The PDK used here is ASAP7 with modified .lib files: the timing, capacitance and power values were changed, while the .lef, .gds and wire RC files are unchanged. All results below are for the modified .lib, and differ from what the original PDK gives.

===== src/rtl/demux_reg_2sh.sv =====
// -----------------------------------------------------------------------------
// demux_reg_2sh
//
// Registered 2-share demultiplexer for the threshold-implementation PRINCE
// datapath. One masked word (shares in1/in2) is accepted per valid/ready
// handshake and steered to destination A (sel = 0) or B (sel = 1). Each
// destination owns a one-entry output register with its own valid/ready
// handshake, so A and B drain independently of each other.
//
// The two shares of a word live in separate registers and travel through
// separate logic cones. No signal ever combines share 1 with share 2.
//
// Optional feature macro: DEMUX_REFRESH_EN
//   When defined, a fresh random word rnd is XORed into both shares on the
//   accepting edge (share1 ^ rnd, share2 ^ rnd). The unmasked value is kept,
//   and each XOR touches only one share. When undefined, the rnd port does
//   not exist and the shares are loaded unmodified.
//
// Parameters:
//   N         datapath width per share in bits (default 64)
//
// Ports:
//   clk       clock, all state updates on the rising edge
//   rst       synchronous active-high reset
//   in_valid  input word present
//   in_ready  block can accept the input word this cycle (combinational)
//   sel       destination select, sampled only on acceptance
//   in1/in2   share 1 / share 2 of the input word
//   a_valid   slot A holds a word
//   a_ready   consumer A takes the word
//   a1/a2     share 1 / share 2 held in slot A
//   b_valid   slot B holds a word
//   b_ready   consumer B takes the word
//   b1/b2     share 1 / share 2 held in slot B
//   rnd       fresh randomness (only with DEMUX_REFRESH_EN)
// -----------------------------------------------------------------------------
module demux_reg_2sh #(
    parameter int N = 64
) (
    input  logic         clk,
    input  logic         rst,
    input  logic         in_valid,
    output logic         in_ready,
    input  logic         sel,
    input  logic [N-1:0] in1,
    input  logic [N-1:0] in2,
    output logic         a_valid,
    input  logic         a_ready,
    output logic [N-1:0] a1,
    output logic [N-1:0] a2,
    output logic         b_valid,
    input  logic         b_ready,
    output logic [N-1:0] b1,
    output logic [N-1:0] b2
`ifdef DEMUX_REFRESH_EN
    ,
    input  logic [N-1:0] rnd
`endif
);

    // Per-slot state: one valid flag plus two share registers each.
    logic         a_valid_q, a_valid_d;
    logic         b_valid_q, b_valid_d;
    logic [N-1:0] a1_q, a1_d;
    logic [N-1:0] a2_q, a2_d;
    logic [N-1:0] b1_q, b1_d;
    logic [N-1:0] b2_q, b2_d;

    // Handshake helpers.
    logic         a_can_take_s;
    logic         b_can_take_s;
    logic         accept_s;
    logic         load_a_s;
    logic         load_b_s;
    logic         a_drain_s;
    logic         b_drain_s;

    // Share-local load values; share 1 and share 2 are built in separate cones.
    logic [N-1:0] sh1_load_s;
    logic [N-1:0] sh2_load_s;

    // Handshake decode: a slot can take a word when empty or draining this
    // cycle. in_ready only looks at sel and the slot handshakes, never data.
    always_comb begin
        a_can_take_s = (!a_valid_q) || a_ready;
        b_can_take_s = (!b_valid_q) || b_ready;
        if (sel) begin
            in_ready = b_can_take_s;
        end else begin
            in_ready = a_can_take_s;
        end
        accept_s  = in_valid && in_ready;
        load_a_s  = accept_s && (!sel);
        load_b_s  = accept_s && sel;
        a_drain_s = a_valid_q && a_ready;
        b_drain_s = b_valid_q && b_ready;
    end

`ifdef DEMUX_REFRESH_EN
    // Share refresh: the same mask goes into both shares so their XOR is
    // unchanged; each share only meets rnd, never the other share.
    always_comb begin
        sh1_load_s = in1 ^ rnd;
        sh2_load_s = in2 ^ rnd;
    end
`else
    // Shares pass through unmodified.
    always_comb begin
        sh1_load_s = in1;
        sh2_load_s = in2;
    end
`endif

    // Slot A next state: load on accept, otherwise clear valid on drain.
    // Data registers change only on a load; a drained slot keeps stale data.
    always_comb begin
        a_valid_d = a_valid_q;
        a1_d      = a1_q;
        a2_d      = a2_q;
        if (load_a_s) begin
            a_valid_d = 1'b1;
            a1_d      = sh1_load_s;
            a2_d      = sh2_load_s;
        end else if (a_drain_s) begin
            a_valid_d = 1'b0;
        end else begin
            a_valid_d = a_valid_q;
        end
    end

    // Slot B next state: same rule as slot A, fully independent of it.
    always_comb begin
        b_valid_d = b_valid_q;
        b1_d      = b1_q;
        b2_d      = b2_q;
        if (load_b_s) begin
            b_valid_d = 1'b1;
            b1_d      = sh1_load_s;
            b2_d      = sh2_load_s;
        end else if (b_drain_s) begin
            b_valid_d = 1'b0;
        end else begin
            b_valid_d = b_valid_q;
        end
    end

    // State registers; reset wins over any handshake in the same cycle, so a
    // word accepted while rst is high is discarded.
    always_ff @(posedge clk) begin
        if (rst) begin
            a_valid_q <= 1'b0;
            b_valid_q <= 1'b0;
            a1_q      <= {N{1'b0}};
            a2_q      <= {N{1'b0}};
            b1_q      <= {N{1'b0}};
            b2_q      <= {N{1'b0}};
        end else begin
            a_valid_q <= a_valid_d;
            b_valid_q <= b_valid_d;
            a1_q      <= a1_d;
            a2_q      <= a2_d;
            b1_q      <= b1_d;
            b2_q      <= b2_d;
        end
    end

    // Outputs come straight from registers.
    assign a_valid = a_valid_q;
    assign b_valid = b_valid_q;
    assign a1      = a1_q;
    assign a2      = a2_q;
    assign b1      = b1_q;
    assign b2      = b2_q;

endmodule


===== config.mk =====
export PLATFORM = asap7
export DESIGN_NAME = demux_reg_2sh
export DESIGN_NICKNAME = d
export VERILOG_FILES = /design/src/rtl/demux_reg_2sh.sv
export SDC_FILE = /design/constraint.sdc
export NUM_CORES = 1
export LEC_CHECK = 0
export ABC_AREA = 1
export BUFFER_PORTS_ARGS = -buffer_cell BUFx2_ASAP7_75t_R
export CORE_MARGIN = 0.5
export CORE_UTILIZATION = 45
export CORNER = TC
export DETAILED_ROUTE_END_ITERATION = 10
export GPL_TIMING_DRIVEN = 0
export PLACE_DENSITY = 0.82
export SYNTH_ARGS = -nofsm -noshare
export SYNTH_HDL_FRONTEND = slang
export SYNTH_SLANG_ARGS = --single-unit
export TC_NLDM_LIB_FILES = /design/modified/asap7sc7p5t_AO_RVT_TT_nldm_211120.lib /design/modified/asap7sc7p5t_INVBUF_RVT_TT_nldm_220122.lib /design/modified/asap7sc7p5t_OA_RVT_TT_nldm_211120.lib /design/modified/asap7sc7p5t_SIMPLE_RVT_TT_nldm_211120.lib /design/modified/asap7sc7p5t_SEQ_RVT_TT_nldm_220123.lib

===== constraint.sdc =====
# times in ps, capacitances in fF
create_clock -name clk -period 270 [get_ports clk]
set_clock_uncertainty 10 [all_clocks]
set_input_delay 40.5 -clock clk [delete_from_list [all_inputs] [get_ports clk]]
set_output_delay 40.5 -clock clk [all_outputs]
set_load 5 [all_outputs]

===== asap7_excerpts/config.mk =====
# From asap7/config.mk (excerpt)
# A value set with ?= is a default, which the design's own settings replace.
export DONT_USE_CELLS          = *x1p*_ASAP7* *xp*_ASAP7*
export DONT_USE_CELLS          += SDF* ICG*
export IO_PLACER_H             ?= M4
export IO_PLACER_V             ?= M5
export MIN_ROUTING_LAYER       ?= M2
export MIN_CLK_ROUTING_LAYER   ?= M4
export MAX_ROUTING_LAYER       ?= M7

===== asap7_excerpts/tech.lef =====
# From asap7/lef/asap7_tech_1x_201209.lef (excerpt)
LAYER M1
  TYPE ROUTING ;
  DIRECTION VERTICAL ;
  PITCH 0.036 ;
  WIDTH 0.018 ;
END M1
LAYER M2
  TYPE ROUTING ;
  DIRECTION HORIZONTAL ;
  WIDTH 0.018 ;
  PITCH 0.045 0.036 ;
END M2
LAYER M3
  TYPE ROUTING ;
  DIRECTION VERTICAL ;
  PITCH 0.036 ;
  WIDTH 0.018 ;
END M3
LAYER M4
  TYPE ROUTING ;
  DIRECTION HORIZONTAL ;
  PITCH 0.048 ;
  WIDTH 0.024 ;
END M4
LAYER M5
  TYPE ROUTING ;
  DIRECTION VERTICAL ;
  PITCH 0.048 ;
  WIDTH 0.024 ;
END M5
LAYER M6
  TYPE ROUTING ;
  DIRECTION HORIZONTAL ;
  PITCH 0.064 ;
  WIDTH 0.032 ;
END M6
LAYER M7
  TYPE ROUTING ;
  DIRECTION VERTICAL ;
  PITCH 0.064 ;
  WIDTH 0.032 ;
  TYPE ROUTING ;
  DIRECTION VERTICAL ;
END M7
# From asap7/lef/asap7sc7p5t_28_R_1x_220121a.lef (excerpt)
SITE asap7sc7p5t
  CLASS CORE ;
  SIZE 0.054 BY 0.270 ;
END asap7sc7p5t

===== asap7_excerpts/setRC.tcl =====
# From asap7/setRC.tcl (excerpt)
# kohm/um and fF/um, for estimates until the routed wires are extracted.
set_layer_rc -layer M2 -resistance 4.62311E-02 -capacitance 1.84542E-01
set_layer_rc -layer M3 -resistance 3.63251E-02 -capacitance 1.53955E-01
set_layer_rc -layer M4 -resistance 2.03083E-02 -capacitance 1.89434E-01
set_layer_rc -layer M5 -resistance 1.93005E-02 -capacitance 1.71593E-01
set_layer_rc -layer M6 -resistance 1.18619E-02 -capacitance 1.76146E-01
set_layer_rc -layer M7 -resistance 1.25311E-02 -capacitance 1.47030E-01
set_wire_rc -signal -resistance 3.23151E-02 -capacitance 1.73323E-01
set_wire_rc -clock -resistance 5.13971E-02 -capacitance 1.44549E-01

===== asap7_excerpts/modified/cells.lib =====
/* modified .lib (not the original values) */
/* Excerpt of the modified library that the flow read. Cells: for some kinds of gate, the type with
   the most instances after synthesis (run 1). It also covers part of the worst setup path after
   synthesis (run 1). Some of that path's arcs have their delay table, with only the index points
   near the path's slews and loads. Further tables are examples, with their first few index points
   only. Units and nominal conditions, the same in each file, are given once. Everything else is
   left out. */
/* /design/modified/asap7sc7p5t_INVBUF_RVT_TT_nldm_220122.lib (modified) */
library (asap7sc7p5t_INVBUF_RVT_TT_nldm_211120) {
  delay_model : table_lookup;
  capacitive_load_unit (1,ff);
  leakage_power_unit : "1pW";
  time_unit : "1ps";
  voltage_unit : "1V";
  nom_voltage : 0.7;
  lu_table_template (delay_template_7x7_x1) {
    variable_1 : input_net_transition;
    variable_2 : total_output_net_capacitance;
  }
  cell (BUFx2_ASAP7_75t_R) {
    area : 0.0729;
    leakage_power () {
      value : 57.2989;
    }
    pin (Y) {
      direction : output;
      function : "A";
    }
    pin (A) {
      direction : input;
      capacitance : 0.619764;
    }
  }
  cell (BUFx3_ASAP7_75t_R) {
    area : 0.08748;
    pin (Y) {
      direction : output;
      function : "A";
      timing () {
        related_pin : "A";
        timing_sense : positive_unate;
        timing_type : combinational;
        cell_rise (delay_template_7x7_x1) {
          index_1 ("20, 40, 80");
          index_2 ("5.76, 11.52, 23.04, 46.08");
          values ( \
            "24.5345, 31.6327, 45.6168, 73.4103", \
            "29.4198, 36.6075, 50.5766, 78.2374", \
            "35.9979, 43.1911, 57.1862, 84.9106" \
          );
        }
      }
    }
    pin (A) {
      direction : input;
      capacitance : 0.730324;
    }
  }
  cell (INVx1_ASAP7_75t_R) {
    area : 0.04374;
    leakage_power () {
      value : 24.5562;
    }
    pin (Y) {
      direction : output;
      function : "!A";
      timing () {
        related_pin : "A";
        timing_sense : negative_unate;
        timing_type : combinational;
        cell_rise (delay_template_7x7_x1) {
          index_1 ("5, 10");
          index_2 ("0.72, 1.44");
          values ( \
            "8.21951, 11.7111", \
            "10.3522, 13.8229" \
          );
        }
      }
    }
    pin (A) {
      direction : input;
      capacitance : 0.681921;
    }
  }
}
/* /design/modified/asap7sc7p5t_OA_RVT_TT_nldm_211120.lib (modified) */
library (asap7sc7p5t_OA_RVT_TT_nldm_211120) {
  lu_table_template (delay_template_7x7_x1) {
    variable_1 : input_net_transition;
    variable_2 : total_output_net_capacitance;
  }
  power_lut_template (power_template_7x7_x1) {
    variable_1 : input_transition_time;
    variable_2 : total_output_net_capacitance;
  }
  cell (OAI21x1_ASAP7_75t_R) {
    area : 0.11664;
    leakage_power () {
      value : 65.84;
    }
    pin (Y) {
      direction : output;
      function : "(!A1 * !A2) + (!B)";
      timing () {
        related_pin : "A1";
        timing_sense : negative_unate;
        timing_type : combinational;
        cell_rise (delay_template_7x7_x1) {
          index_1 ("20, 40");
          index_2 ("1.44, 2.88, 5.76");
          values ( \
            "14.4184, 18.9874, 27.8971", \
            "18.7916, 24.2336, 33.362" \
          );
        }
      }
      internal_power () {
        related_pin : "B";
        when : "(!A1 * A2)";
        rise_power (power_template_7x7_x1) {
          index_1 ("5, 10");
          index_2 ("0.72, 1.44, 2.88");
          values ( \
            "0.516824, 0.522375, 0.531295", \
            "0.50177, 0.511824, 0.515478" \
          );
        }
      }
    }
    pin (A1) {
      direction : input;
      capacitance : 1.3905;
    }
    pin (A2) {
      direction : input;
      capacitance : 1.19062;
    }
    pin (B) {
      direction : input;
      capacitance : 1.56336;
    }
  }
}
/* /design/modified/asap7sc7p5t_SIMPLE_RVT_TT_nldm_211120.lib (modified) */
library (asap7sc7p5t_SIMPLE_RVT_TT_nldm_211120) {
  lu_table_template (delay_template_7x7_x1) {
    variable_1 : input_net_transition;
    variable_2 : total_output_net_capacitance;
  }
  power_lut_template (power_template_7x7_x1) {
    variable_1 : input_transition_time;
    variable_2 : total_output_net_capacitance;
  }
  cell (NAND2x1_ASAP7_75t_R) {
    area : 0.08748;
    leakage_power () {
      value : 42.8807;
    }
    pin (Y) {
      direction : output;
      function : "(!A) + (!B)";
      timing () {
        related_pin : "B";
        timing_sense : negative_unate;
        timing_type : combinational;
        cell_fall (delay_template_7x7_x1) {
          index_1 ("40, 80, 160");
          index_2 ("2.88, 5.76");
          values ( \
            "17.607, 24.8936", \
            "22.8155, 32.7188", \
            "29.2336, 42.7941" \
          );
        }
      }
    }
    pin (A) {
      direction : input;
      capacitance : 1.34665;
    }
    pin (B) {
      direction : input;
      capacitance : 1.34685;
    }
  }
  cell (NOR2x1_ASAP7_75t_R) {
    area : 0.08748;
    leakage_power () {
      value : 45.1345;
    }
    pin (Y) {
      direction : output;
      function : "(!A * !B)";
      timing () {
        related_pin : "A";
        timing_sense : negative_unate;
        timing_type : combinational;
        cell_rise (delay_template_7x7_x1) {
          index_1 ("5, 10, 20");
          index_2 ("0.72, 1.44");
          values ( \
            "9.11622, 11.872", \
            "10.5931, 13.3707", \
            "12.938, 16.0287" \
          );
        }
      }
      internal_power () {
        related_pin : "B";
        rise_power (power_template_7x7_x1) {
          index_1 ("5, 10");
          index_2 ("0.72, 1.44, 2.88");
          values ( \
            "0.303348, 0.309293, 0.313565", \
            "0.293731, 0.302878, 0.305416" \
          );
        }
      }
    }
    pin (A) {
      direction : input;
      capacitance : 1.1015;
    }
    pin (B) {
      direction : input;
      capacitance : 1.1189;
    }
  }
}
/* /design/modified/asap7sc7p5t_SEQ_RVT_TT_nldm_220123.lib (modified) */
library (asap7sc7p5t_SEQ_RVT_TT_nldm_220123) {
  lu_table_template (delay_template_7x7) {
    variable_1 : input_net_transition;
    variable_2 : total_output_net_capacitance;
  }
  power_lut_template (passive_power_template_7x1) {
    variable_1 : input_transition_time;
  }
  cell (DFFHQNx1_ASAP7_75t_R) {
    area : 0.2916;
    leakage_power () {
      value : 85.0027;
    }
    pin (QN) {
      direction : output;
      function : "IQN";
      timing () {
        related_pin : "CLK";
        timing_sense : non_unate;
        timing_type : rising_edge;
        cell_fall (delay_template_7x7) {
          index_1 ("5, 10");
          index_2 ("2.88, 5.76, 11.52");
          values ( \
            "57.1766, 69.2301, 89.2427", \
            "58.8626, 70.9165, 90.9242" \
          );
        }
      }
    }
    pin (CLK) {
      direction : input;
      capacitance : 0.617157;
      internal_power () {
        when : "(!D * !QN)";
        fall_power (passive_power_template_7x1) {
          index_1 ("5, 10");
          values ( \
            "1.10751, 1.10088" \
          );
        }
      }
    }
    pin (D) {
      direction : input;
      capacitance : 0.726469;
    }
    ff (IQN,IQNN) {
      clocked_on : "CLK";
      next_state : "!D";
    }
  }
}

(results with the modified .lib)
After elaboration in Yosys (flattened, before gate mapping)
Index checks and enable logic that the tools add are counted.
Word-level totals
  register bits after elaboration: 258
  input bits: 134
  output and inout port bits: 259
  logic and storage cells: 23
Cells by class
  muxes and demuxes: 5
  reduce and logical (&&, ||, !) cells: 12
Operator list (number)
  1-bit logical AND: 5
  1-bit two-way mux: 5
  2-bit nonzero test: 2
  1-bit zero test: 3
  1-bit logical OR: 2

Depth between registers and ports, before layout
Gate-level depths: netlist (run 1).
  depth in word-level cells: 6
  depth in mapped cells: 7
  depth with buffers taken out: 5

Worst setup path before layout (run 1)
Ideal clock, no wire load.
  kind: register to output
  start: register a_valid_q, in the netlist a_valid
  end: output in_ready
  data arrival time: 179.6 ps
  data required time: 219.5 ps
  slack: 39.9 ps
  cell stages (with the launch flop): 5
  path buffers: 2
  cells stage by stage: DFFHQNx1 OAI21x1 BUFx3 BUFx3 NAND2x1
Between the ends
  longest elaborated chain between the ends: 3
RTL lines
  start, declared: line 62  | logic a_valid_q, a_valid_d;
  start signal, assigned: line 158  | a_valid_q <= a_valid_d;
  1-bit zero test: line 85  | a_can_take_s = (!a_valid_q) || a_ready;
  1-bit logical OR: line 85
  1-bit two-way mux: line 87  | if (sel) begin
  end, declared: line 43  | output logic in_ready,
No other way between the ends.

Worst setup path after layout (run 1)
  start: register b_valid_q, in the netlist b_valid
  end: output in_ready
Between the ends
  longest elaborated chain between the ends: 3
RTL lines
  start, declared: line 63  | logic b_valid_q, b_valid_d;
  start signal, assigned: line 159  | b_valid_q <= b_valid_d;
  1-bit zero test: line 86  | b_can_take_s = (!b_valid_q) || b_ready;
  1-bit logical OR: line 86
  1-bit two-way mux: line 87
No other way between the ends.

The excerpt's cells in the synthesized netlist (run 1)
Instances and area
  NOR2x1: number 260, area 22.745 µm²
  INVx1: number 260, area 11.372 µm²
  OAI21x1: number 259, area 30.210 µm²
  DFFHQNx1: number 258, area 75.233 µm²
  NAND2x1: number 129, area 11.285 µm²
  BUFx2: number 76, area 5.540 µm²
  BUFx3: number 39, area 3.412 µm²
  other types (7): number 270, area 42.574 µm²
  total: number 1551, area 202.370 µm²

Cell delays on the worst setup path before layout (run 1)
Ideal clock, no wire load.
Launch
  kind: register to output
  clock arrival at the launching flip-flop: 0.0 ps
Arc by arc
  DFFHQNx1: pins CLK to QN, edge in and out rise to fall, input transition 0.0 ps, load capacitance 3.15 fF, cell delay 56.6 ps, output arrival 56.6 ps
  OAI21x1: pins A1 to Y, edge in and out fall to rise, input transition 35.6 ps, load capacitance 3.94 fF, cell delay 26.4 ps, output arrival 83.1 ps
  BUFx3: pins A to Y, edge in and out rise to rise, input transition 36.1 ps, load capacitance 10.91 fF, cell delay 34.9 ps, output arrival 117.9 ps
  BUFx3: pins A to Y, edge in and out rise to rise, input transition 32.9 ps, load capacitance 14.37 fF, cell delay 38.3 ps, output arrival 156.2 ps
  NAND2x1: pins B to Y, edge in and out rise to fall, input transition 42.0 ps, load capacitance 5.00 fF, cell delay 23.3 ps, output arrival 179.6 ps
End of the path
  data arrival time: 179.6 ps
  data required time: 219.5 ps
  slack: 39.9 ps

(results with the modified .lib)
==> summary.md, run 1 <==
| Metric | Value |
|---|---|
| Static leakage | 0.0978 uW |
| Final instance area | 277 um^2 |
| Number of top-level pins | 393 |
| Ant diodes | 0 |
| Via count of the first global-routing pass | 16,500 |
| Growth of design area from synthesis to finish | 36.7% |
| Routability-driven placement congestion ratio | 0.577 |
| Share of final-layout standard cells stronger than drive strength 1 | 0.420 |
| Core area | 445 um^2 |
| Data arrival time of the worst path | 233 ps |
| Max Transition Viols Final | 0 |
| Via count | 16,700 |
| DIE AREA | 493 um^2 |
| Post-synthesis average cell area | 0.130 um^2 |
| First-pass GRT wire length | 8460 um |
| Post-DR vias/cell | 6.42 |
| Status | finished with violations |
| Violated checks | setup timing |
| Number of buffers inserted by port buffering | 392 |
| Grt peak-use layer | M2 |
| Startpoint type of the worst setup path | flip-flop |
| Type of element capturing the critical path | output pin |
| Post-detail-place hpwl | 3610 um |
| M3 demand-to-capacity share in global routing | 0.286 |
| Warning count from the yosys run | 1 |
| Root buffer cell | BUFx4_ASAP7_75t_R |
| Maximum frequency from static timing analysis | 3530 MHz |
| Total Neg Setup Slack | -13.5 ps |
| Setup CP Type | reg -> out |
| PnR Total Power | 4780 uW |
| Time the final worst path needs with I/O delays and setup | 283 ps |
| Number of maximum-capacitance constraint violations | 0 |
| M2 Use GR | 0.293 |
| Average wire per standard cell | 2.13 um |
| Share of the yosys chip area belonging to registers | 0.372 |
| Worst setup margin | -13.5 ps |
| Bufs on Longest Clock Path | 3 |
| Number of routed nets with antenna violations | 0 |
| GRT Residual Overflow | 0 |
| # fillers | 1,765 |
| Worst endpoint required time | 220 ps |
| Final-layout worst hold slack | 7.38 ps |
| Synthesized net count | 1,685 |
| List of most frequent post-synthesis cells | 260 x INVx1_ASAP7_75t_R, 260 x NOR2x1_ASAP7_75t_R, 259 x OAI21x1_ASAP7_75t_R |
| Pwr Density | 17,300 nW/um^2 |
| Net count of the finished layout | 2,568 |
| Worst slew slack as a fraction of its limit | 0.708 |
| Flip-flop cell with the highest count after synthesis | DFFHQNx1_ASAP7_75t_R |
| Iteration count of the initial detailed-routing pass | 4 |
| # setup viols final | 1 |
| Horizontal extent of the die | 22.2 um |
| RSZ-0062 raised after global routing | yes |
| Most area-hungry cell type in the Yosys netlist | DFFHQNx1_ASAP7_75t_R |
| Peak supply drop | 10.7 mV |
| Area share of the largest cell type after synthesis | 0.372 |
| Yosys reg bits | 258 |
| Largest net degree at the start of global routing | 19 |
| Yosys cell types | 14 |
| Starting utilization of the core area | 0.455 |
| Cell area after technology mapping | 202 um^2 |
| Transition time at the pin with the least slew margin | 93.5 ps |
| Post-detailed-route DRC marker count | 0 |
| Cells taking the most area after synthesis | DFFHQNx1_ASAP7_75t_R 37%, NOR3x1_ASAP7_75t_R 20%, OAI21x1_ASAP7_75t_R 15% |
| Share of synthesized flip-flops with an asynchronous set or reset | 0 |
| Post-detailed-placement cell area | 235 um^2 |
| TritonCTS clock tree | built |
| Type of the most critical hold path | in -> reg |
| Worst skew pair latency | 98 ps |
| Vertical die dimension | 22.2 um |
| Clock transition at the registers of the reported paths | 16 ps |
| Final period utilization | 1.05 |
| Critical Path Fanout Max | 3 |
| Number of placement rows | 78 |
| Aggregate global-route resource usage | 0.134 |
| Utilization after layout | 0.622 |
| Detailed Route WL | 5550 um |
| Clock sinks | 258 |
| Cells after synthesis | 1,551 |
| DRC violation total after the first TritonRoute iteration | 232 |
| Global routing usage on M4 | 0.0394 |
| Cts bufs inserted | 31 |
| Final hold violation count | 0 |
| Clock H-tree levels | 1 |
## path summary, 6_finish.rpt
kind                start  endpoint  slack [ps]  cells after the start
setup reg to reg  b_valid    b1[29]           7                      7
setup / recovery  b_valid  in_ready         -13                      4
hold / removal    in2[50]    b2[50]           7                      6
hold reg to reg    a2[33]    a2[33]          54                      3
## layer usage
layer | vias to the layer above | routed length [um]
M2 | 8704 | 1900
M4 | 239 | 660
M6 | 0 | 0
M5 | 0 | 207
M3 | 1212 | 2780
M7 | - | 0
M1 | 6559 | -
## cell usage in the layout, fill, tap and decap left out
cell and n:
BUFx6f_ASAP7_75t_R 4, NAND2x1_ASAP7_75t_R 128, BUFx10_ASAP7_75t_R 2, INVx3_ASAP7_75t_R 4, OAI21x1_ASAP7_75t_R 259, BUFx4_ASAP7_75t_R 7
BUFx3_ASAP7_75t_R 58, INVx1_ASAP7_75t_R 258, OA21x2_ASAP7_75t_R 1, INVx2_ASAP7_75t_R 2, NOR2x1_ASAP7_75t_R 260, BUFx4f_ASAP7_75t_R 13
BUFx2_ASAP7_75t_R 904, NOR3x1_ASAP7_75t_R 256, BUFx5_ASAP7_75t_R 5, NAND2x2_ASAP7_75t_R 1, DFFHQNx1_ASAP7_75t_R 258, BUFx8_ASAP7_75t_R 28
## sequential cells by signal, summed over array words and instances, names as in the netlist
name,flops
a2,64
b2,64
b1,64
a_valid,1
b_valid,1
a1,64
## cell type report
| class | count | area (um^2) | area share |
|---|---|---|---|
| flip-flops and latches | 258 | 75.2 | 0.272 |
| multi-input cells | 905 | 105 | 0.381 |
| plain buffers | 123 | 10.8 | 0.0391 |
| clock buffers | 45 | 6.31 | 0.0228 |
| clock inverters | 2 | 0.146 | 0.000527 |
| repair buffers | 853 | 62.5 | 0.226 |
| inverters | 262 | 11.5 | 0.0417 |
| well taps | 156 | 4.55 | 0.0164 |
## through the flow
step	setup WS (ps)	std cells
4_1_cts	-19.4	2581
3_3_place_gp	-0.560	2099
2_1_floorplan	39.9	1551
6_report	-13.5	2604
5_1_grt	-27.2	2604
3_5_place_dp	-3.16	2099
## cell families (layout without fill, tap and decap cells)
group                  count (synthesis)  count (layout)  synth area share
AND/OR/NAND/NOR                      645             645             0.371
buffers and inverters                388            1285             0.107
AO/OA/AOI/OAI                        260             260             0.150
flip-flops                           258             258             0.372
## where the power goes
group	leakage, uW	total (uW)	internal (uW)	switching (uW)
logic	0.0729	1130	519	610
clock network	0.00349	1220	745	478
registers	0.0215	2430	2380	51.7
## worst max-delay path: stages, from the launching register on
cell and delay [ps]:
DFFHQNx1_ASAP7_75t_R 64, OAI21x1_ASAP7_75t_R 21, BUFx10_ASAP7_75t_R 24, NAND2x2_ASAP7_75t_R 7, BUFx6f_ASAP7_75t_R 17
## timing repair
item,in CTS,in global routing
gates resized for setup,28,24
endpoints found under the setup margin,74,146
hold buffers,431,17
pin swaps,3,0
setup buffers,6,7
hold endpoints to repair,258,25
Note: power is estimated with default switching activity, not from simulation.
==> run 2: changes to the inputs <==
- GPL_TIMING_DRIVEN: 0 -> not set
(results with the modified .lib)
==> run 2 against run 1 <==
Critical endpoint unchanged. Clock power up 7%. Critical path depth unchanged. The flow still finishes with violations (setup timing). Register-to-register slack worse by 15 ps. First-iteration DRC count down 12%. Sequential share of layout area down 0.76 points. Die area unchanged. Combinational power up 4%. Utilization up 1.8 points. Via count up 3.9%. Highest routed layer is now M6. Cell area up 2.9%.
==> summary.md, run 2 (synthesis results as in run 1) <==
| Metric | Value |
|---|---|
| Status | finished with violations |
| Violated checks | setup timing |
| Commonest non-fill, non-tap cell in the layout | BUFx2_ASAP7_75t_R |
| Number of routed nets with antenna violations | 0 (unchanged) |
| Clock sinks | 258 (unchanged) |
| Number of placement rows | 78 (unchanged) |
| DRC violation total after the first TritonRoute iteration | 205 (-12%) |
| Aggregate global-route resource usage | 0.124 (-0.00971) |
| RSZ-0062 raised after global routing | yes |
| # fillers | 1,579 (-11%) |
| Routability-driven placement congestion ratio | 0.572 (-0.88%) |
| Ant diodes | 0 (unchanged) |
| Slack of the worst reg-to-reg path | -7 ps (-15 ps) |
| Portion of total power attributed to the clock network | 0.265 (+0.009) |
| TritonCTS clock tree | built |
| Total Neg Setup Slack | -56.9 ps (-43.4 ps) |
| Sequential share of power | 0.495 (-0.013) |
| Transition time at the pin with the least slew margin | 123 ps (+29.1 ps) |
| CP cell instances | OAI21x1, BUFx10, NAND2x2, BUFx6f |
| Startpoint type of the worst setup path | flip-flop |
| Switching part of the total | 0.237 (-0.00122) |
| Final-layout worst hold slack | 6.75 ps (-0.627 ps) |
| Time the final worst path needs with I/O delays and setup | 281 ps (-2.49 ps) |
| Area used by sequential logic in the layout | 75.2 um^2 (unchanged) |
| Critical R2R Launch | b_valid |
| Horizontal extent of the die | 22.2 um (unchanged) |
| First-pass GRT wire length | 7980 um (-5.6%) |
| Pwr Density | 17,300 nW/um^2 (-0.20%) |
| Clock transition at the registers of the reported paths | 17 ps (about the same) |
| Cts bufs inserted | 31 (unchanged) |
| Net count of the finished layout | 2,618 (+1.9%) |
| Peak supply drop | 8.03 mV (-25%) |
| Critical Path Fanout Max | 2 (-1) |
| Worst setup path endpoint | in_ready |
| Starting utilization of the core area | 0.455 (unchanged) |
| Detailed Route WL | 5570 um (+0.25%) |
| Type of the most critical hold path | in -> reg |
| Worst r2r path cells | 7 (unchanged) |
| Setup CP Type | reg -> out |
| Critical R2R Capture | b1[30] |
| Post-DR vias/cell | 6.53 (+1.7%) |
| Worst skew pair latency | 99 ps (about the same) |
| Static leakage | 0.104 uW (+6.3%) |
| Max Transition Viols Final | 0 (unchanged) |
| DIE AREA | 493 um^2 (unchanged) |
| Type of element capturing the critical path | output pin |
| Clock H-tree levels | 1 (unchanged) |
| Utilization after layout | 0.640 (+0.0179) |
| Via count | 17,400 (+3.9%) |
| # setup viols final | 19 (+18) |
| Final hold violation count | 0 (unchanged) |
| Share of final-layout standard cells stronger than drive strength 1 | 0.434 (+0.0135) |
| Core area | 445 um^2 (unchanged) |
| Iteration count of the initial detailed-routing pass | 4 (unchanged) |
| Internal power of the cells | 3750 uW (+2.8%) |
| Average wire per standard cell | 2.09 um (-1.8%) |
| Combinational power share | 0.240 (+0.004) |
| Worst Setup SP | b_valid |
| Root buffer cell | BUFx4_ASAP7_75t_R |
| Multi-input gate area | 106 um^2 (+0.12%) |
| Vertical die dimension | 22.2 um (unchanged) |
| Maximum cell stage delay along the critical path | 62 ps (-2 ps) |
| Growth of design area from synthesis to finish | 40.6% |
| Worst endpoint required time | 220 ps (about the same) |
| PnR Total Power | 4910 uW (+2.7%) |
| Via count of the first global-routing pass | 16,100 (-2.4%) |
| Worst setup margin | -11.0 ps (+2.49 ps) |
| Largest net degree at the start of global routing | 38 (+19) |
| GRT Residual Overflow | 0 (unchanged) |
| Number of maximum-capacitance constraint violations | 0 (unchanged) |
| Bufs on Longest Clock Path | 3 (unchanged) |
| Cell with the largest stage delay on the worst path | DFFHQNx1_ASAP7_75t_R |
| Commonest non-fill, non-tap cells in the layout | 931 x BUFx2_ASAP7_75t_R, 260 x NOR2x1_ASAP7_75t_R, 259 x OAI21x1_ASAP7_75t_R |
| Number of top-level pins | 393 (unchanged) |
| Maximum frequency from static timing analysis | 3560 MHz (+0.89%) |
| Worst slew slack as a fraction of its limit | 0.617 (-0.0909) |
| Psw | 1160 uW (+2.1%) |
| Final period utilization | 1.04 (-0.00921) |
| Data arrival time of the worst path | 231 ps (-2 ps) |
| Post-detailed-route DRC marker count | 0 (unchanged) |
| Number of buffers inserted by port buffering | 392 (unchanged) |
| Post-detail-place hpwl | 3220 um (-11%) |
[run 2: cell count changes in the layout (fill, tap and decap cells not counted), moves of 3 or more]
cell,previous run,this run
BUFx12f_ASAP7_75t_R,0,3
BUFx6f_ASAP7_75t_R,4,37
BUFx10_ASAP7_75t_R,2,8
BUFx5_ASAP7_75t_R,5,0
BUFx4_ASAP7_75t_R,7,4
BUFx2_ASAP7_75t_R,904,931
BUFx3_ASAP7_75t_R,58,49
[run 2: what timing repair did]
item / 4_1_cts / 5_1_grt
hold buffers: 425 / 109
setup buffers: 6 / 10
setup endpoints to repair: 1 / 56
resized for setup: 8 / 21
hold endpoints to repair: 258 / 71
cloned: 0 / 0
pin swaps: 3 / 1
[run 2: cell type report]
| cell class | count | share of cell area |
|---|---|---|
| Clock inverter | 3 | 0.000768 |
| Sequential cell | 258 | 0.264 |
| Tap cell | 156 | 0.0160 |
| Clock buffer | 49 | 0.0243 |
| Inverter | 262 | 0.0413 |
| Multi-Input combinational cell | 905 | 0.371 |
| Timing Repair Buffer | 1026 | 0.282 |
[run 2: per-layer routing]
layer / wire length (um) / track usage
M6: 3 / 0
M4: 691 / 0.0402
M5: 237 / 0.0336
M2: 1790 / 0.266
M3: 2840 / 0.264
M7: 0 / 0
[run 2: worst min-delay path by stage]
stage | from | endpoint | slack (ps) | depth (start not counted)
2_1_floorplan | in1[0] | a1[0] | 42 | 2
3_3_place_gp | a1[24] | a1[24] | 54 | 3
3_5_place_dp | a2[45] | a2[45] | 55 | 3
4_1_cts | in1[44] | b1[44] | -41 | 3
5_1_grt | in1[35] | b1[35] | 0.2 | 6
6_report | in1[60] | b1[60] | 7 | 6
[run 2: per-stage QoR]
stage               std cells  area [um^2]  setup slack, ps
global route             2659          285            -22.6
CTS                      2540          275            -9.00
finish                   2659          285            -11.0
global placement         2057          236             31.3
detailed placement       2057          236             28.4
floorplan                1551          202             39.9
[run 2: critical path, delay by kind of cell, from the launching register on]
family          cells  cell delay [ps]
flops               1               61
simple gates        1                7
compound gates      1               20
buf+inv             2               40
[run 2: power by group through the flow]
stage | clock network, uW | logic [uW] | registers, uW
2_1_floorplan | 0 | 654 | 2490
3_3_place_gp | 0 | 929 | 2500
3_5_place_dp | 0 | 935 | 2500
4_1_cts | 1300 | 1100 | 2430
5_1_grt | 1350 | 1210 | 2430
6_report | 1300 | 1180 | 2430
==> run 3: changes to the inputs <==
- CORE_UTILIZATION: 45 -> 30
- PLACE_DENSITY: 0.82 -> 0.63
- RECOVER_POWER: not set -> 25
(results with the modified .lib)
==> run 3 against run 2 <==
The run now ends clean. Via count fell by 14%. Sequential share of layout area increased by 2.0 points. Register-to-register slack better by 17 ps. Sequential power about the same. Combinational power down 12%. First-iteration DRC count decreased by 0.49%. Critical path depth is 3 higher. Cell area down 7.1%. Non-clock buffer count shrank 277. Cell count fell by 8.2%. Critical endpoint is now a1[7]. Largest cell class unchanged. Highest routed layer is now M5.
==> summary.md, run 3 (synthesis results as in run 1) <==
| Metric | Value |
|---|---|
| Clock transition at the registers of the reported paths | 24 ps (+8 ps) |
| Total Neg Setup Slack | 0 ps (+56.9 ps) |
| Worst slack, placed | 16.0 ps (-12.4 ps) |
| Worst skew pair latency | 81 ps (-17 ps) |
| Worst Setup SP | a_valid |
| Clock H-tree levels | 1 (unchanged) |
| Worst setup margin | 9.39 ps (+20.4 ps) |
| Max Transition Viols Final | 0 (unchanged) |
| M3 demand-to-capacity share in global routing | 0.150 (-0.114) |
| Ant diodes | 0 (unchanged) |
| Type of the most critical hold path | in -> reg |
| Grt peak-use layer | M2 |
| Average wire per standard cell | 1.98 um (-5.5%) |
| # fillers | 3,115 (+97%) |
| Post-detailed-route DRC marker count | 0 (unchanged) |
| Vertical die dimension | 27.0 um (+21%) |
| Maximum cell stage delay along the critical path | 57 ps (-4 ps) |
| Number of routed nets with antenna violations | 0 (unchanged) |
| TritonCTS clock tree | built |
| Share of final-layout standard cells stronger than drive strength 1 | 0.354 (-0.0802) |
| Via count | 15,000 (-14%) |
| Time the final worst path needs with I/O delays and setup | 261 ps (-20.4 ps) |
| Post-detail-place hpwl | 3630 um (+13%) |
| Clock sinks | 258 (unchanged) |
| Post-DR vias/cell | 6.14 (-6.0%) |
| Number of buffers inserted by port buffering | 392 (unchanged) |
| Bufs on Longest Clock Path | 3 (unchanged) |
| Peak supply drop | 7.20 mV (-10%) |
| Commonest non-fill, non-tap cell in the layout | BUFx2_ASAP7_75t_R |
| # setup viols final | 0 (-19) |
| Slack of the worst reg-to-reg path | 9 ps (+17 ps) |
| Final period utilization | 0.965 (-0.0755) |
| Data arrival time of the worst path | 320 ps (+89 ps) |
| M2 Use GR | 0.187 (-0.0787) |
| Setup CP Type | reg -> reg |
| First-pass GRT wire length | 7530 um (-5.7%) |
| Final hold violation count | 0 (unchanged) |
| Cts bufs inserted | 16 (-48%) |
| GRT Residual Overflow | 0 (unchanged) |
| Status | completed |
| Core area | 672 um^2 (+51%) |
| Number of top-level pins | 393 (unchanged) |
| Global routing usage on M4 | 0.0304 (-0.00984) |
| Iteration count of the initial detailed-routing pass | 3 (-1) |
| Root buffer cell | BUFx8_ASAP7_75t_R |
| Worst endpoint required time | 329 ps (+110 ps) |
| Routability-driven placement congestion ratio | 0.574 (+0.42%) |
| Commonest non-fill, non-tap cells in the layout | 673 x BUFx2_ASAP7_75t_R, 260 x INVx1_ASAP7_75t_R, 260 x NOR2x1_ASAP7_75t_R |
| Via count of the first global-routing pass | 14,600 (-9.4%) |
| Startpoint type of the worst setup path | flip-flop |
| Detailed Route WL | 4830 um (-13%) |
| DRC violation total after the first TritonRoute iteration | 204 (-0.49%) |
| Starting utilization of the core area | 0.301 (-0.154) |
| DIE AREA | 727 um^2 (+48%) |
| Pwr Density | 17,800 nW/um^2 (+3.5%) |
| Worst slew slack as a fraction of its limit | 0.555 (-0.0615) |
| Cell with the largest stage delay on the worst path | DFFHQNx1_ASAP7_75t_R |
| Critical R2R Launch | a_valid |
| Growth of design area from synthesis to finish | 30.7% |
| Worst r2r path cells | 7 (unchanged) |
| Aggregate global-route resource usage | 0.0786 (-0.0456) |
| Critical R2R Capture | a1[7] |
| Critical Path Fanout Max | 17 (+15) |
| Largest net degree at the start of global routing | 38 (unchanged) |
| Number of maximum-capacitance constraint violations | 0 (unchanged) |
| CP cell instances | OAI21x1, BUFx10, BUFx3, BUFx12f, NOR3x1, BUFx2, NOR2x1 |
| RSZ-0062 raised after global routing | no |
| Number of placement rows | 96 (+23%) |
| Worst setup path endpoint | a1[7] |
| Net count of the finished layout | 2,326 (-11%) |
| Final-layout worst hold slack | 3.80 ps (-2.95 ps) |
| Transition time at the pin with the least slew margin | 142 ps (+19.7 ps) |
| Static leakage | 0.0926 uW (-11%) |
| Maximum frequency from static timing analysis | 3840 MHz (+7.8%) |
| Horizontal extent of the die | 27.0 um (+21%) |
| Type of element capturing the critical path | flip-flop |
run 3: cell count changes in the layout (fill, tap and decap cells not counted), moves of 3 or more:
cell                 before  now
BUFx2_ASAP7_75t_R       931  673
BUFx10_ASAP7_75t_R        8    3
BUFx8_ASAP7_75t_R        28    3
BUFx16f_ASAP7_75t_R       1   14
BUFx3_ASAP7_75t_R        49   32
INVx3_ASAP7_75t_R         4    1
INVx1_ASAP7_75t_R       257  260
BUFx4_ASAP7_75t_R         4    0
BUFx4f_ASAP7_75t_R       14    6
run 3: where the power goes:
group	internal, uW	switching [uW]	total, uW
Combinational	463	582	1040
Clock	752	501	1250
Sequential	2370	50.0	2420
run 3: area by class of cell:
type | instances | area (um^2) | area share
timing repair buffer | 749 | 59.2 | 0.224
sequential | 258 | 75.2 | 0.284
multi-input combinational | 905 | 105 | 0.398
tap | 241 | 7.03 | 0.0266
clock inverter | 4 | 0.408 | 0.00154
inverter | 262 | 11.7 | 0.0443
clock buffer | 22 | 5.55 | 0.0210
run 3: worst min-delay path by stage:
stage	from	end	slack (ps)	cells past startpoint
2_1_floorplan	in1[0]	a1[0]	42	2
3_3_place_gp	a1[9]	a1[9]	54	3
3_5_place_dp	a2[33]	a2[33]	54	3
4_1_cts	in1[2]	b1[2]	0.01	5
5_1_grt	in2[38]	b2[38]	1	5
6_report	in2[37]	b2[37]	4	5
run 3: critical path, delay by kind of cell, from the launching register on:
kind / cells / cell delay (ps)
buf+inv: 4 / 116
compound gates: 1 / 18
flops: 1 / 57
simple gates: 2 / 25
run 3: layer usage:
metal / routed length, um / vias up
M1: - / 6069
M2: 1950 / 7897
M3: 2200 / 815
M4: 513 / 204
M5: 165 / 0
M6: 0 / 0
M7: 0 / -
run 3: per-stage QoR:
stage	cells	utilization	power, uW	area (um^2)
floorplan	1551	-	3150	202
global placement	2142	0.356	3440	239
detailed placement	2142	0.356	3440	239
CTS	2440	0.394	4750	265
global route	2441	0.394	4800	264
finish	2441	0.394	4720	264
run 3: timing repair:
item | 4_1_cts | 5_1_grt
hold buffers | 267 | 0
resized for setup | 2 | 2
pin swaps | 2 | 0
endpoints found under the hold margin | 258 | 0
setup buffers | 5 | 1
setup endpoints to repair | 1 | 3
